[config.mk]
export PLATFORM = ihp-sg13g2
export DESIGN_NAME = ex_mem_stage_flat
export DESIGN_NICKNAME = d
export VERILOG_FILES = /design/src/rtl/ex_mem_stage_pkg.sv /design/src/rtl/ex_mem_stage_if.sv /design/src/rtl/ex_mem_stage_branch_resolve.sv /design/src/rtl/ex_mem_stage.sv /design/src/flat_wrapper.sv
export SDC_FILE = /design/constraint.sdc
export NUM_CORES = 1
export LEC_CHECK = 0
export BUFFER_PORTS_ARGS = -buffer_cell sg13g2_buf_2
export CAP_MARGIN = 10
export CELL_PAD_IN_SITES_DETAIL_PLACEMENT = 0
export CELL_PAD_IN_SITES_GLOBAL_PLACEMENT = 1
export CORE_UTILIZATION = 38
export DETAILED_ROUTE_END_ITERATION = 6
export PLACE_DENSITY = 0.93
export SLEW_MARGIN = 20
export SYNTH_ARGS = -nofsm -noshare
export SYNTH_HDL_FRONTEND = slang
export SYNTH_SLANG_ARGS = --single-unit
[constraint.sdc]
create_clock -name clk -period 0.8 [get_ports clk]
set_input_delay 0.04 -clock clk [delete_from_list [all_inputs] [get_ports clk]]
set_output_delay 0.04 -clock clk [all_outputs]
set_load 0.01 [all_outputs]
[src/rtl/ex_mem_stage_pkg.sv]
// Shared types and defaults for the EX/MEM pipeline boundary.
// Holds the ALU control encodings and the EX->MEM control bundle.
package ex_mem_stage_pkg;

    localparam int DATA_W_DEF = 32;
    localparam int REG_W_DEF  = 5;

    typedef enum logic [2:0] {
        ALU_AND = 3'b000,
        ALU_OR  = 3'b001,
        ALU_ADD = 3'b010,
        ALU_SUB = 3'b110
    } alu_ctrl_e;

    typedef struct packed {
        logic reg_write;
        logic mem_read;
        logic mem_write;
        logic branch;
        logic branch_ne;
    } ex_ctrl_t;

endpackage

[src/rtl/ex_mem_stage_if.sv]
// EX->MEM stage bus: EX-side inputs, hazard controls, MEM-side and forwarding outputs.
// The master modport is the surrounding pipeline; slave is the stage register.
interface ex_mem_stage_if
    import ex_mem_stage_pkg::*;
#(
    parameter int DATA_W = DATA_W_DEF,
    parameter int REG_W  = REG_W_DEF
);
    logic              ex_valid;
    logic [DATA_W-1:0] ex_result;
    logic              ex_zero;
    logic [DATA_W-1:0] ex_store_data;
    logic [REG_W-1:0]  ex_rd;
    logic              ex_reg_write;
    logic              ex_mem_read;
    logic              ex_mem_write;
    logic              ex_branch;
    logic              ex_branch_ne;
    logic [DATA_W-1:0] ex_branch_target;
    logic              stall;
    logic              flush;

    logic              ex_ready;
    logic              mem_valid;
    logic [DATA_W-1:0] mem_result;
    logic [DATA_W-1:0] mem_store_data;
    logic [REG_W-1:0]  mem_rd;
    logic              mem_reg_write;
    logic              mem_mem_read;
    logic              mem_mem_write;
    logic              branch_taken;
    logic [DATA_W-1:0] branch_target;
    logic              fwd_valid;

    modport master (
        output ex_valid, ex_result, ex_zero, ex_store_data, ex_rd,
               ex_reg_write, ex_mem_read, ex_mem_write, ex_branch,
               ex_branch_ne, ex_branch_target, stall, flush,
        input  ex_ready, mem_valid, mem_result, mem_store_data, mem_rd,
               mem_reg_write, mem_mem_read, mem_mem_write,
               branch_taken, branch_target, fwd_valid
    );

    modport slave (
        input  ex_valid, ex_result, ex_zero, ex_store_data, ex_rd,
               ex_reg_write, ex_mem_read, ex_mem_write, ex_branch,
               ex_branch_ne, ex_branch_target, stall, flush,
        output ex_ready, mem_valid, mem_result, mem_store_data, mem_rd,
               mem_reg_write, mem_mem_read, mem_mem_write,
               branch_taken, branch_target, fwd_valid
    );

endinterface

[src/rtl/ex_mem_stage_branch_resolve.sv]
// Conditional branch decision from the ALU zero flag (beq/bne).
// Purely combinational so it can also sit in the EX stage for early resolution.
module branch_resolve (
    input  logic branch_i,
    input  logic zero_i,
    input  logic ne_i,
    output logic taken_o
);

    assign taken_o = branch_i & (zero_i ^ ne_i);

endmodule

[src/rtl/ex_mem_stage.sv]
// EX/MEM pipeline register: latches ALU result and controls for the MEM stage,
// issues a one-cycle branch redirect and exports a forwarding view.
module ex_mem_stage
    import ex_mem_stage_pkg::*;
#(
    parameter int DATA_W = DATA_W_DEF,
    parameter int REG_W  = REG_W_DEF
) (
    input logic           clk,
    input logic           reset,
    ex_mem_stage_if.slave bus
);

    ex_ctrl_t          ex_ctrl;
    logic              taken_now;

    logic              valid_q,      valid_d;
    logic [DATA_W-1:0] result_q,     result_d;
    logic [DATA_W-1:0] store_data_q, store_data_d;
    logic [REG_W-1:0]  rd_q,         rd_d;
    logic              reg_write_q,  reg_write_d;
    logic              mem_read_q,   mem_read_d;
    logic              mem_write_q,  mem_write_d;
    logic              taken_q,      taken_d;
    logic [DATA_W-1:0] target_q,     target_d;

    assign ex_ctrl = '{
        reg_write: bus.ex_reg_write,
        mem_read:  bus.ex_mem_read,
        mem_write: bus.ex_mem_write,
        branch:    bus.ex_branch,
        branch_ne: bus.ex_branch_ne
    };

    branch_resolve u_branch_resolve (
        .branch_i (ex_ctrl.branch),
        .zero_i   (bus.ex_zero),
        .ne_i     (ex_ctrl.branch_ne),
        .taken_o  (taken_now)
    );

    // Priority flush > stall > capture > bubble; the redirect pulse is only
    // ever set on a capture, so it can never repeat across a stall.
    always_comb begin
        valid_d      = valid_q;
        result_d     = result_q;
        store_data_d = store_data_q;
        rd_d         = rd_q;
        reg_write_d  = reg_write_q;
        mem_read_d   = mem_read_q;
        mem_write_d  = mem_write_q;
        target_d     = target_q;
        taken_d      = 1'b0;

        if (bus.flush) begin
            valid_d     = 1'b0;
            reg_write_d = 1'b0;
            mem_read_d  = 1'b0;
            mem_write_d = 1'b0;
        end else if (bus.stall) begin
            valid_d = valid_q;
        end else if (bus.ex_valid) begin
            valid_d      = 1'b1;
            result_d     = bus.ex_result;
            store_data_d = bus.ex_store_data;
            rd_d         = bus.ex_rd;
            reg_write_d  = ex_ctrl.reg_write;
            mem_read_d   = ex_ctrl.mem_read;
            mem_write_d  = ex_ctrl.mem_write;
            taken_d      = taken_now;
            target_d     = bus.ex_branch_target;
        end else begin
            valid_d     = 1'b0;
            reg_write_d = 1'b0;
            mem_read_d  = 1'b0;
            mem_write_d = 1'b0;
        end
    end

    always_ff @(posedge clk) begin
        if (reset) begin
            valid_q      <= 1'b0;
            result_q     <= '0;
            store_data_q <= '0;
            rd_q         <= '0;
            reg_write_q  <= 1'b0;
            mem_read_q   <= 1'b0;
            mem_write_q  <= 1'b0;
            taken_q      <= 1'b0;
            target_q     <= '0;
        end else begin
            valid_q      <= valid_d;
            result_q     <= result_d;
            store_data_q <= store_data_d;
            rd_q         <= rd_d;
            reg_write_q  <= reg_write_d;
            mem_read_q   <= mem_read_d;
            mem_write_q  <= mem_write_d;
            taken_q      <= taken_d;
            target_q     <= target_d;
        end
    end

    assign bus.ex_ready       = ~bus.stall;
    assign bus.mem_valid      = valid_q;
    assign bus.mem_result     = result_q;
    assign bus.mem_store_data = store_data_q;
    assign bus.mem_rd         = rd_q;
    assign bus.mem_reg_write  = valid_q & reg_write_q;
    assign bus.mem_mem_read   = valid_q & mem_read_q;
    assign bus.mem_mem_write  = valid_q & mem_write_q;
    assign bus.branch_taken   = taken_q;
    assign bus.branch_target  = target_q;
    assign bus.fwd_valid      = valid_q & reg_write_q & (rd_q != '0);

endmodule

[src/flat_wrapper.sv]
// flat-port wrapper written by rule: the top's interface ports become plain ports
module ex_mem_stage_flat import ex_mem_stage_pkg::*;
#(
    parameter int DATA_W = DATA_W_DEF,
    parameter int REG_W  = REG_W_DEF
)
  (clk, reset, bus_ex_valid, bus_ex_result, bus_ex_zero, bus_ex_store_data, bus_ex_rd, bus_ex_reg_write, bus_ex_mem_read, bus_ex_mem_write, bus_ex_branch, bus_ex_branch_ne, bus_ex_branch_target, bus_stall, bus_flush, bus_ex_ready, bus_mem_valid, bus_mem_result, bus_mem_store_data, bus_mem_rd, bus_mem_reg_write, bus_mem_mem_read, bus_mem_mem_write, bus_branch_taken, bus_branch_target, bus_fwd_valid);
  ex_mem_stage_if #(.DATA_W(DATA_W), .REG_W(REG_W)) bus_i ();
  input logic clk;
  input logic reset;
  input wire logic [$bits(bus_i.ex_valid)-1:0] bus_ex_valid;
  input wire logic [$bits(bus_i.ex_result)-1:0] bus_ex_result;
  input wire logic [$bits(bus_i.ex_zero)-1:0] bus_ex_zero;
  input wire logic [$bits(bus_i.ex_store_data)-1:0] bus_ex_store_data;
  input wire logic [$bits(bus_i.ex_rd)-1:0] bus_ex_rd;
  input wire logic [$bits(bus_i.ex_reg_write)-1:0] bus_ex_reg_write;
  input wire logic [$bits(bus_i.ex_mem_read)-1:0] bus_ex_mem_read;
  input wire logic [$bits(bus_i.ex_mem_write)-1:0] bus_ex_mem_write;
  input wire logic [$bits(bus_i.ex_branch)-1:0] bus_ex_branch;
  input wire logic [$bits(bus_i.ex_branch_ne)-1:0] bus_ex_branch_ne;
  input wire logic [$bits(bus_i.ex_branch_target)-1:0] bus_ex_branch_target;
  input wire logic [$bits(bus_i.stall)-1:0] bus_stall;
  input wire logic [$bits(bus_i.flush)-1:0] bus_flush;
  output wire logic [$bits(bus_i.ex_ready)-1:0] bus_ex_ready;
  output wire logic [$bits(bus_i.mem_valid)-1:0] bus_mem_valid;
  output wire logic [$bits(bus_i.mem_result)-1:0] bus_mem_result;
  output wire logic [$bits(bus_i.mem_store_data)-1:0] bus_mem_store_data;
  output wire logic [$bits(bus_i.mem_rd)-1:0] bus_mem_rd;
  output wire logic [$bits(bus_i.mem_reg_write)-1:0] bus_mem_reg_write;
  output wire logic [$bits(bus_i.mem_mem_read)-1:0] bus_mem_mem_read;
  output wire logic [$bits(bus_i.mem_mem_write)-1:0] bus_mem_mem_write;
  output wire logic [$bits(bus_i.branch_taken)-1:0] bus_branch_taken;
  output wire logic [$bits(bus_i.branch_target)-1:0] bus_branch_target;
  output wire logic [$bits(bus_i.fwd_valid)-1:0] bus_fwd_valid;
  assign bus_i.ex_valid = bus_ex_valid;
  assign bus_i.ex_result = bus_ex_result;
  assign bus_i.ex_zero = bus_ex_zero;
  assign bus_i.ex_store_data = bus_ex_store_data;
  assign bus_i.ex_rd = bus_ex_rd;
  assign bus_i.ex_reg_write = bus_ex_reg_write;
  assign bus_i.ex_mem_read = bus_ex_mem_read;
  assign bus_i.ex_mem_write = bus_ex_mem_write;
  assign bus_i.ex_branch = bus_ex_branch;
  assign bus_i.ex_branch_ne = bus_ex_branch_ne;
  assign bus_i.ex_branch_target = bus_ex_branch_target;
  assign bus_i.stall = bus_stall;
  assign bus_i.flush = bus_flush;
  assign bus_ex_ready = bus_i.ex_ready;
  assign bus_mem_valid = bus_i.mem_valid;
  assign bus_mem_result = bus_i.mem_result;
  assign bus_mem_store_data = bus_i.mem_store_data;
  assign bus_mem_rd = bus_i.mem_rd;
  assign bus_mem_reg_write = bus_i.mem_reg_write;
  assign bus_mem_mem_read = bus_i.mem_mem_read;
  assign bus_mem_mem_write = bus_i.mem_mem_write;
  assign bus_branch_taken = bus_i.branch_taken;
  assign bus_branch_target = bus_i.branch_target;
  assign bus_fwd_valid = bus_i.fwd_valid;
  ex_mem_stage #(.DATA_W(DATA_W), .REG_W(REG_W)) u_core (.clk(clk), .reset(reset), .bus(bus_i));
endmodule
==> results.json, run 1 <==
{
  "run_status": "finished with violations",
  "failed_checks": "max-fanout violations, negative setup slack",
  "p_int_mw": 11.20,
  "boundaryPins": 220,
  "static-leakage-power_nw": 650.3,
  "power.share.switching_pct": 16.60,
  "antenna_found_initial": 0,
  "synth_compound_area_share_pct": 21.05,
  "layout_setup_ws_ns": -0.1662,
  "die_area_um2": 35380,
  "max_slew.worst_pin.slew_ns": 0.1768,
  "pin_count_of_the_biggest_net_entering_global_routing": 17,
  "data_required_time_at_the_worst_endpoint_ns": 0.76,
  "postSynthAreaPerCell_um2": 18.17,
  "vias": 5267,
  "yosys-mux-area-fraction_pct": 0,
  "setup_violations": 2,
  "worst_slew_margin_rel_pct": 92.95,
  "antenna_diode_count": 0,
  "first_pass_iters": 4,
  "min-delay-path-class": "input port to register",
  "clock_power_share_pct": 34.0,
  "critical_path.cell_chain": "nor4_2, nand2b_1, and2_1, buf_2",
  "globalRouteTotalUtil_pct": 9.881,
  "p_comb_share_pct": 10.6,
  "die_w_um": 188.1,
  "mostFrequentLayoutCell": "buf_2",
  "syn-instance-count": 490,
  "cts_tree": "built",
  "power_mw": 13.43,
  "final_max_slew_viol_count": 0,
  "ctsLongestPathBuffers": 2,
  "drt.antenna.violating_nets": 0,
  "worst_setup_path_end_kind": "output port",
  "vdd_drop_max_uv": 25750,
  "critPathMaxFanout": 2,
  "seq_power_share_pct": 55.4,
  "final.period_utilization_pct": 120.8,
  "synthToLayoutAreaGrowth_pct": 67.28,
  "worst_ep_arrival_time_ns": 0.93,
  "ys_types": 19,
  "number_of_warnings_printed_during_yosys_synthesis": 1,
  "critical-path-top-delay-family": "simple AND/OR/NAND/NOR gates",
  "grt_first_pass_wirelength_um": 39760,
  "grt.overflow.total": 0,
  "drive_gt1_share_pct": 30.92,
  "detail_route.drc_violations": 0,
  "average_vias_per_placed_instance": 5.288,
  "latest_clock_arrival_within_the_worst_skew_pair_ns": 0.30,
  "dp_hpwl_um": 18870,
  "chipHeight_um": 188.1,
  "p_switching_mw": 2.229,
  "report.final.hold_viol_count": 0,
  "tapcell.inserted": 0,
  "place.port_buffers": 219,
  "synth_xor_area_share_pct": 0.1630,
  "ys_seq_area_share_pct": 58.31,
  "detailedPlace.worstSlack_ns": -0.1820,
  "critical_path_buf_inv_count": 1,
  "cp_slowest_cell": "dfrbpq_2",
  "most_frequent_cells_in_the_layout": "239 x buf_2, 107 x dlygate4sd3_1, 106 x tiehi",
  "nFillCells": 1110,
  "via_count_of_the_first_global_routing_pass": 5567,
  "largest_family_of_logic_cells_by_synthesized_area": "compound AO/OA/AOI/OAI gates",
  "worst-setup-path-type": "register to output port",
  "avgRoutedWirePerCell_um": 26.30,
  "cts-buffers-inserted": 17,
  "grt_setup_unrepaired": "yes",
  "clock_tree.htree_level_count": 4,
  "fp-row-count": 40,
  "layout.core_utilization_pct": 64.54,
  "clock.fmax_mhz": 1035,
  "fin_tns_setup_ns": -0.1704,
  "power_density_nw_per_um2": 901.5,
  "netlist_area_um2": 8905,
  "routabilityCongestion": 0.5757,
  "post_synthesis_share_of_cell_area_spent_on_and_or_nand_and_nor_gates_pct": 11.78,
  "totalWireLength_um": 26190,
  "critPathMaxStageDelay_ns": 0.18,
  "largest_clock_skew_in_the_final_design_ns": 0,
  "max_cap_check_violation_count": 0,
  "floorplan.core_area_um2": 23080,
  "layout.nets": 1104,
  "root_buffer": "buf_8",
  "initial_util_pct": 38.58,
  "yosys_register_bits": 106,
  "worstSetupStartpointType": "register",
  "max_fanout_violation_count": 1,
  "cts.reportedPaths.clkPinSlew_ns": 0.03,
  "initialDrtViolationCount": 325,
  "number_of_clock_sinks": 106,
  "finalCriticalPeriod_ns": 0.9662
}
-- power by group through the flow --
stage	registers [mW]	clock network, mW	logic, mW
after floorplan	7.52	0	0.463
after global placement	7.50	0	1.06
after detailed placement	7.50	0	1.07
after CTS	7.44	4.66	1.40
after global routing	7.44	4.86	1.54
final	7.44	4.57	1.42
-- through the flow --
step                area [um^2]  cells  hold slack, ns
global route              14900    996         0.09465
detailed placement        12330    864          0.2174
finish                    14900    996         0.08124
global placement          12330    863          0.2139
CTS                       14890    996         0.06022
floorplan                  9667    595          0.1137
-- worst reg2reg max path, stage delays in order (launching register included) --
cell and delay (ns):
dfrbpq_1 0.23, a21oi_1 0.09, nor3_1 0.09
-- metal layers --
metal,track usage [%],wire [um],up-vias
Metal5,0,0,-
Metal3,14.25,10890,110
Metal4,0.5404,761,0
Metal2,26.18,14540,2402
Metal1,-,-,2755
-- cell families after synthesis --
logic type	count (synthesis)
XOR/XNOR	1
buffers and inverters	61
AO/OA/AOI/OAI	206
AND/OR/NAND/NOR	115
other	1
flip-flops	106
-- cells in the mapped netlist (all sizes together) --
cell | n | area (um^2)
dfrbpq | 106 | 5193
a21oi | 102 | 925.3
nand3 | 101 | 916.3
o21ai | 101 | 916.3
buf | 59 | 754.8
and2 | 4 | 36.29
nor3 | 4 | 36.29
a22oi | 3 | 32.55
inv | 2 | 12.70
nand2b | 2 | 18.14
nor4 | 2 | 21.77
nand2 | 1 | 7.258
nor2b | 1 | 12.70
tiehi | 1 | 7.258
xor2 | 1 | 14.52
-- flip-flops by register name, indices dropped and copies added, names as in the netlist --
name and count:
u_core.bus.branch_taken 1, u_core.bus.branch_target 32, u_core.bus.mem_rd 5, u_core.bus.mem_result 32, u_core.bus.mem_store_data 32, u_core.bus.mem_valid 1, u_core.mem_read_q 1, u_core.mem_write_q 1
u_core.reg_write_q 1
-- cell type report --
type                            instances  area (um^2)  share of cell area (%)
Inverter                                2        12.70                 0.08526
Multi-Input combinational cell        322         2948                   19.79
Sequential cell                       106         5200                   34.91
Clock buffer                           17        749.3                   5.030
Tie cell                              106        769.3                   5.164
Timing Repair Buffer                  437         5184                   34.80
Clock inverter                          6        32.66                  0.2192
-- path summary, 6_finish.rpt --
path	slack, ns	depth (start not counted)	from	to
worst min register to register	0.31	2	u_core.bus.mem_result[17]$_SDFFE_PP0P_	u_core.bus.mem_result[17]$_SDFFE_PP0P_
worst max-delay path	-0.17	4	u_core.bus.mem_rd[1]$_SDFFE_PP0P_	bus_fwd_valid
worst min-delay path	0.08	4	bus_stall	u_core.mem_write_q$_SDFFE_PP0N_
worst max register to register	0.26	2	u_core.bus.mem_valid$_SDFFE_PP0N_	u_core.bus.mem_valid$_SDFFE_PP0N_
-- repair_timing --
item / in CTS / in global routing
hold endpoints to repair: 105 / 0
setup buffers: 2 / 0
hold buffers: 107 / 0
pin swaps: 1 / 1
resized for setup: 4 / 1
setup endpoints to repair: 2 / 4
Note: power is estimated with default switching activity, not from simulation.
==> run 2: changes to the inputs <==
--- a/config.mk
+++ b/config.mk
@@ -12,6 +12,7 @@
 export CORE_UTILIZATION = 38
 export DETAILED_ROUTE_END_ITERATION = 6
 export PLACE_DENSITY = 0.93
+export SETUP_SLACK_MARGIN = 0.2
 export SLEW_MARGIN = 20
 export SYNTH_ARGS = -nofsm -noshare
 export SYNTH_HDL_FRONTEND = slang
==> run 2 against run 1 <==
Final cell count is 13% higher. Largest power group unchanged. Sequential cell count stayed put. Register-to-register slack worse by 0.11 ns. Sequential power hardly changed. Core utilization is 8.0 points higher. Via count is 19% higher. Maximum frequency is 2.0% higher. Clock power hardly changed. Power is 2.5% higher. Sequential share of layout area is 3.4 points lower. Critical endpoint unchanged. The flow still finishes with violations (max-fanout violations, negative setup slack). Count of clock-buffer cells in the layout stayed put.
==> results.json, run 2 (synthesis gave the netlist of run 1 again) <==
{
  "wl_metal3_um": 12090,
  "run_status": "finished with violations",
  "chipHeight_um": 188.1,
  "worst_r2r_path_depth": 4,
  "routabilityCongestion": 0.5996,
  "worst_setup_path_end_kind": "output port",
  "average_vias_per_placed_instance": 5.579,
  "seq_power_share_pct": 54.3,
  "clock_power_share_pct": 33.4,
  "min-delay-path-class": "input port to register",
  "boundaryPins": 220,
  "final_max_slew_viol_count": 0,
  "pin_count_of_the_biggest_net_entering_global_routing": 17,
  "cts_tree": "built",
  "floorplan.core_area_um2": 23080,
  "max_slew.worst_pin.slew_ns": 0.1904,
  "root_buffer": "buf_8",
  "wirelength_metal2_um": 17810,
  "power_density_nw_per_um2": 822.9,
  "die_w_um": 188.1,
  "dp_hpwl_um": 19150,
  "globalRouteTotalUtil_pct": 11.16,
  "cts.reportedPaths.clkPinSlew_ns": 0.03,
  "cp_slowest_cell": "dfrbpq_2",
  "synthToLayoutAreaGrowth_pct": 87.90,
  "vdd_drop_max_uv": 12730,
  "worst_slew_margin_rel_pct": 92.40,
  "vias": 6287,
  "max_cap_check_violation_count": 0,
  "totalWireLength_um": 32030,
  "place.port_buffers": 219,
  "p_switching_mw": 2.372,
  "first_pass_iters": 5,
  "final.period_utilization_pct": 118.4,
  "report.final.hold_viol_count": 0,
  "nFillCells": 943,
  "avgRoutedWirePerCell_um": 28.42,
  "initial_util_pct": 38.58,
  "critical_path.cell_chain": "nor4_2, nand2b_1, and2_1, buf_2",
  "mostFrequentLayoutCell": "buf_2",
  "grt_setup_unrepaired": "yes",
  "layout.nets": 1235,
  "failed_checks": "max-fanout violations, negative setup slack",
  "setup_violations": 3,
  "static-leakage-power_nw": 588.9,
  "antenna_found_initial": 0,
  "critPathMaxFanout": 2,
  "layout_setup_ws_ns": -0.1474,
  "p_int_mw": 11.40,
  "drt.antenna.violating_nets": 0,
  "number_of_clock_sinks": 106,
  "power.share.switching_pct": 17.23,
  "highest_layer": "Metal5",
  "most_frequent_cells_in_the_layout": "199 x buf_2, 167 x buf_1, 108 x dlygate4sd3_1",
  "die_area_um2": 35380,
  "worst_ep_arrival_time_ns": 0.91,
  "critPathMaxStageDelay_ns": 0.19,
  "clock.fmax_mhz": 1055,
  "detail_route.drc_violations": 0,
  "max_fanout_violation_count": 1,
  "antenna_diode_count": 0,
  "register_area_um2": 5274,
  "multiInputGateArea_um2": 2985,
  "finalCriticalPeriod_ns": 0.9474,
  "drive_gt1_share_pct": 32.30,
  "p_comb_share_pct": 12.3,
  "cts-buffers-inserted": 17,
  "via_count_of_the_first_global_routing_pass": 6121,
  "latest_clock_arrival_within_the_worst_skew_pair_ns": 0.30,
  "data_required_time_at_the_worst_endpoint_ns": 0.76,
  "layout.core_utilization_pct": 72.50,
  "fin_tns_setup_ns": -0.1826,
  "metal4WireLength_um": 2124,
  "fp-row-count": 40,
  "largest_clock_skew_in_the_final_design_ns": 0,
  "initialDrtViolationCount": 468,
  "worstSetupStartpointType": "register",
  "ctsLongestPathBuffers": 2,
  "timing.hold.worst_path_depth": 3,
  "tapcell.inserted": 0,
  "worst-setup-path-type": "register to output port",
  "grt.overflow.total": 0,
  "grt_first_pass_wirelength_um": 44570,
  "clock_tree.htree_level_count": 4
}
-- run 2: cell types whose count changed in the layout (fill, tap and decap cells not counted), sizes merged --
cell	delta
buf	+130
dlygate4sd3	+1
-- run 2: worst paths after layout --
path / start / endpoint / slack [ns]
worst min register to register: u_core.bus.mem_store_data[29]$_SDFFE_PP0P_ / u_core.bus.mem_store_data[29]$_SDFFE_PP0P_ / 0.31
worst max register to register: u_core.bus.mem_rd[2]$_SDFFE_PP0P_ / u_core.bus.mem_rd[2]$_SDFFE_PP0P_ / 0.15
worst max-delay path: u_core.bus.mem_rd[1]$_SDFFE_PP0P_ / bus_fwd_valid / -0.15
worst min-delay path: reset / u_core.bus.mem_result[25]$_SDFFE_PP0P_ / 0.03
-- run 2: area by class of cell --
class | instances | area share [%]
Inverter | 2 | 0.07591
Tie cell | 106 | 4.598
Timing Repair Buffer | 568 | 41.29
Clock buffer | 17 | 4.478
Clock inverter | 6 | 0.1952
Sequential cell | 106 | 31.52
Multi-Input combinational cell | 322 | 17.84
-- run 2: power by group through the flow --
| stage | Sequential [mW] | Combinational (mW) | Clock (mW) |
|---|---|---|---|
| finish | 7.47 | 1.70 | 4.60 |
| global route | 7.48 | 1.81 | 4.85 |
| CTS | 7.44 | 1.47 | 4.65 |
| detailed placement | 7.50 | 1.04 | 0 |
| global placement | 7.50 | 1.03 | 0 |
| floorplan | 7.52 | 0.468 | 0 |
-- run 2: timing repair --
action,CTS,global route
endpoints found under the hold margin,105,0
pin swaps,2,28
hold buffers,108,0
gates resized for setup,43,85
setup buffers,88,37
endpoints found under the setup margin,112,114
-- run 2: stage by stage --
stage | instance area [um^2] | hold slack, ns | power, mW | setup slack, ns | instances
final | 16730 | 0.02993 | 13.77 | -0.1474 | 1127
after global routing | 16730 | 0.007715 | 14.14 | -0.2129 | 1127
after CTS | 15780 | 0.002233 | 13.56 | -0.1248 | 1090
after detailed placement | 12270 | 0.2165 | 8.543 | -0.1436 | 871
after global placement | 12250 | 0.2172 | 8.526 | -0.03139 | 869
after floorplan | 9700 | 0.1137 | 7.990 | 0.1653 | 595
-- run 2: per-layer routing --
layer | global-route usage [%] | vias up
Metal5 | 0 | -
Metal4 | 0.9300 | 4
Metal3 | 15.58 | 313
Metal2 | 29.94 | 2948
Metal1 | - | 3022
-- run 2: critical path: cells and delay by family, from the launching register on --
kind,cells,cell delay [ns]
DFF,1,0.19
buffers and inverters,1,0.08
and+or+nand+nor,3,0.33
==> run 3: changes to the inputs <==
--- a/config.mk
+++ b/config.mk
@@ -11,9 +11,11 @@
 export CELL_PAD_IN_SITES_GLOBAL_PLACEMENT = 1
 export CORE_UTILIZATION = 38
 export DETAILED_ROUTE_END_ITERATION = 6
+export HOLD_SLACK_MARGIN = 0.02
 export PLACE_DENSITY = 0.93
 export SETUP_SLACK_MARGIN = 0.2
 export SLEW_MARGIN = 20
 export SYNTH_ARGS = -nofsm -noshare
 export SYNTH_HDL_FRONTEND = slang
+export SYNTH_HIERARCHICAL = 1
 export SYNTH_SLANG_ARGS = --single-unit
==> run 3 against run 2 <==
The flow still finishes with violations (max-fanout violations, negative setup slack). Final cell count fell by 1.2%. Via count rose by 3.1%. Cell area barely moved. Sequential share of layout area rose by 0.12 points. Area after synthesis barely moved. Global-route usage rose by 0.088 points. Critical path type unchanged. Critical endpoint unchanged. Highest routed layer unchanged.
==> results.json, run 3 <==
{
  "routabilityCongestion": 0.5692,
  "ctsLongestPathBuffers": 2,
  "ys_seq_area_share_pct": 58.27,
  "netlist_area_um2": 8912,
  "ys_types": 18,
  "die_area_um2": 35400,
  "worst_slew_margin_rel_pct": 91.73,
  "cts_tree": "built",
  "layout_setup_ws_ns": -0.2875,
  "yosys_register_bits": 106,
  "place.port_buffers": 219,
  "mostFrequentLayoutCell": "buf_2",
  "average_vias_per_placed_instance": 5.819,
  "grt_setup_unrepaired": "yes",
  "antenna_diode_count": 0,
  "netlist_top_cells_area": "dfrbpq_1 58%, a21oi_1 10%, nand3_1 10%, o21ai_1 10%, buf_8 4.5%",
  "cp_slowest_cell": "nor4_2",
  "fp-row-count": 40,
  "nFillCells": 933,
  "number_of_warnings_printed_during_yosys_synthesis": 5,
  "post-place-cells": 871,
  "wl_metal3_um": 12200,
  "floorplan.core_area_um2": 23080,
  "clock_tree.htree_level_count": 4,
  "critPathMaxStageDelay_ns": 0.21,
  "area_share_of_the_leading_cell_type_in_the_synthesized_netlist_pct": 58.27,
  "worst_setup_path_end_kind": "output port",
  "critPathMaxFanout": 2,
  "largest_clock_skew_in_the_final_design_ns": 0,
  "final_max_slew_viol_count": 0,
  "final.period_utilization_pct": 135.9,
  "initial_util_pct": 38.62,
  "initialDrtViolationCount": 702,
  "wirelength_metal2_um": 18880,
  "failed_checks": "max-fanout violations, negative setup slack",
  "synth_largest_area_cell": "dfrbpq_1",
  "die_w_um": 188.1,
  "latest_clock_arrival_within_the_worst_skew_pair_ns": 0.30,
  "layout.core_utilization_pct": 72.53,
  "report.final.hold_viol_count": 0,
  "worst_ep_arrival_time_ns": 1.05,
  "fin_tns_setup_ns": -0.2875,
  "dp_hpwl_um": 19090,
  "clock.fmax_mhz": 919.5,
  "first_pass_iters": 5,
  "critical_path.cell_chain": "nor4_2, buf_1, nand2b_1, and2_1, buf_2",
  "layout.nets": 1222,
  "worst-setup-path-type": "register to output port",
  "post_dp_cell_area_um2": 12370,
  "pin_count_of_the_biggest_net_entering_global_routing": 17,
  "design_area_um2": 16740,
  "vias": 6482,
  "most_frequent_cells_in_the_layout": "203 x buf_2, 147 x buf_1, 106 x tiehi",
  "antenna_found_initial": 0,
  "max_slew.worst_pin.slew_ns": 0.2075,
  "finalCriticalPeriod_ns": 1.088,
  "setup_violations": 1,
  "boundaryPins": 220,
  "via_count_of_the_first_global_routing_pass": 5982,
  "drt.antenna.violating_nets": 0,
  "synthMostInstantiatedCell": "dfrbpq_1",
  "min-delay-path-class": "input port to register",
  "synthToLayoutAreaGrowth_pct": 87.83,
  "number_of_clock_sinks": 106,
  "max_fanout_violation_count": 1,
  "totalWireLength_um": 34040,
  "vdd_drop_max_uv": 12220,
  "max_cap_check_violation_count": 0,
  "power_density_nw_per_um2": 825.9,
  "avgRoutedWirePerCell_um": 30.56,
  "postSynthAreaPerCell_um2": 18.15,
  "grt_first_pass_wirelength_um": 44760,
  "globalRouteTotalUtil_pct": 11.25,
  "grt.overflow.total": 0,
  "tapcell.inserted": 0,
  "highest_layer": "Metal5",
  "layout.cells.non_filler": 1114,
  "run_status": "finished with violations",
  "static-leakage-power_nw": 595.7,
  "drive_gt1_share_pct": 34.11,
  "cts.reportedPaths.clkPinSlew_ns": 0.03,
  "root_buffer": "buf_8",
  "data_required_time_at_the_worst_endpoint_ns": 0.76,
  "synthFlopType": "dfrbpq_1",
  "timing.hold.ws_ns": 0.06664,
  "syn-instance-count": 491,
  "detail_route.drc_violations": 0,
  "worstSetupStartpointType": "register",
  "chipHeight_um": 188.1,
  "cts-buffers-inserted": 17,
  "metal4WireLength_um": 2930,
  "synth_common_cells": "106 x dfrbpq_1, 102 x a21oi_1, 101 x nand3_1, 101 x o21ai_1, 23 x buf_2"
}
run 3: layer usage:
layer / track usage (%) / up-vias
Metal1: - / 2991
Metal5: 0 / -
Metal4: 0.8295 / 5
Metal3: 14.10 / 380
Metal2: 32.37 / 3106
run 3: layout make-up:
class / count / area [um^2] / area share (%)
Timing Repair Buffer: 554 / 6915 / 41.31
Sequential cell: 106 / 5296 / 31.64
Multi-Input combinational cell: 322 / 2956 / 17.66
Tie cell: 106 / 769.3 / 4.596
Clock buffer: 17 / 749.3 / 4.476
Clock inverter: 6 / 32.66 / 0.1951
Inverter: 3 / 21.77 / 0.1301
run 3: what timing repair did:
item,4_1_cts,5_1_grt
cloned,0,0
pin swaps,3,22
resized for setup,46,91
setup endpoints to repair,133,132
setup buffers,86,30
endpoints found under the hold margin,105,0
hold buffers,105,0
run 3: power breakdown:
group          internal [mW]  switching (mW)
clock network           3.02            1.59
registers               7.41          0.0742
logic                  0.981           0.747
total                   11.4            2.41
run 3: worst max-delay path, delay by kind of cell (launching register included):
kind	cells	cell delay (ns)
buffers and inverters	2	0.21
AND/OR/NAND/NOR	3	0.34
flip-flops	1	0.20
run 3: final timing paths:
| kind | start | endpoint | slack [ns] | cells past startpoint |
|---|---|---|---|---|
| hold / removal | bus_ex_branch_ne | u_core/bus.branch_taken$_SDFF_PP0_ | 0.07 | 5 |
| setup / recovery | u_core/bus.mem_rd[3]$_SDFFE_PP0P_ | bus_fwd_valid | -0.29 | 5 |
| hold reg to reg | u_core/bus.mem_result[0]$_SDFFE_PP0P_ | u_core/bus.mem_result[0]$_SDFFE_PP0P_ | 0.30 | 2 |
| setup reg to reg | u_core/bus.mem_store_data[6]$_SDFFE_PP0P_ | u_core/bus.mem_store_data[6]$_SDFFE_PP0P_ | 0.12 | 4 |
run 3: cells by family (layout without fill, tap and decap cells):
logic type                after synthesis  in the layout  synth area share, %
other                                   1            106              0.08143
xor gates and xnor gates                1              1               0.1629
buffers and inverters                  62            580                8.673
AOI/OAI and AO/OA                     206            206                21.03
DFF                                   106            106                58.27
and+or+nand+nor                       115            115                11.79
run 3: through the flow:
step	setup slack (ns)	power (mW)
finish	-0.2875	13.83
global route	-0.3769	14.16
CTS	-0.2993	13.59
detailed placement	-0.3853	8.578
global placement	-0.08515	8.561
floorplan	0.1654	7.991
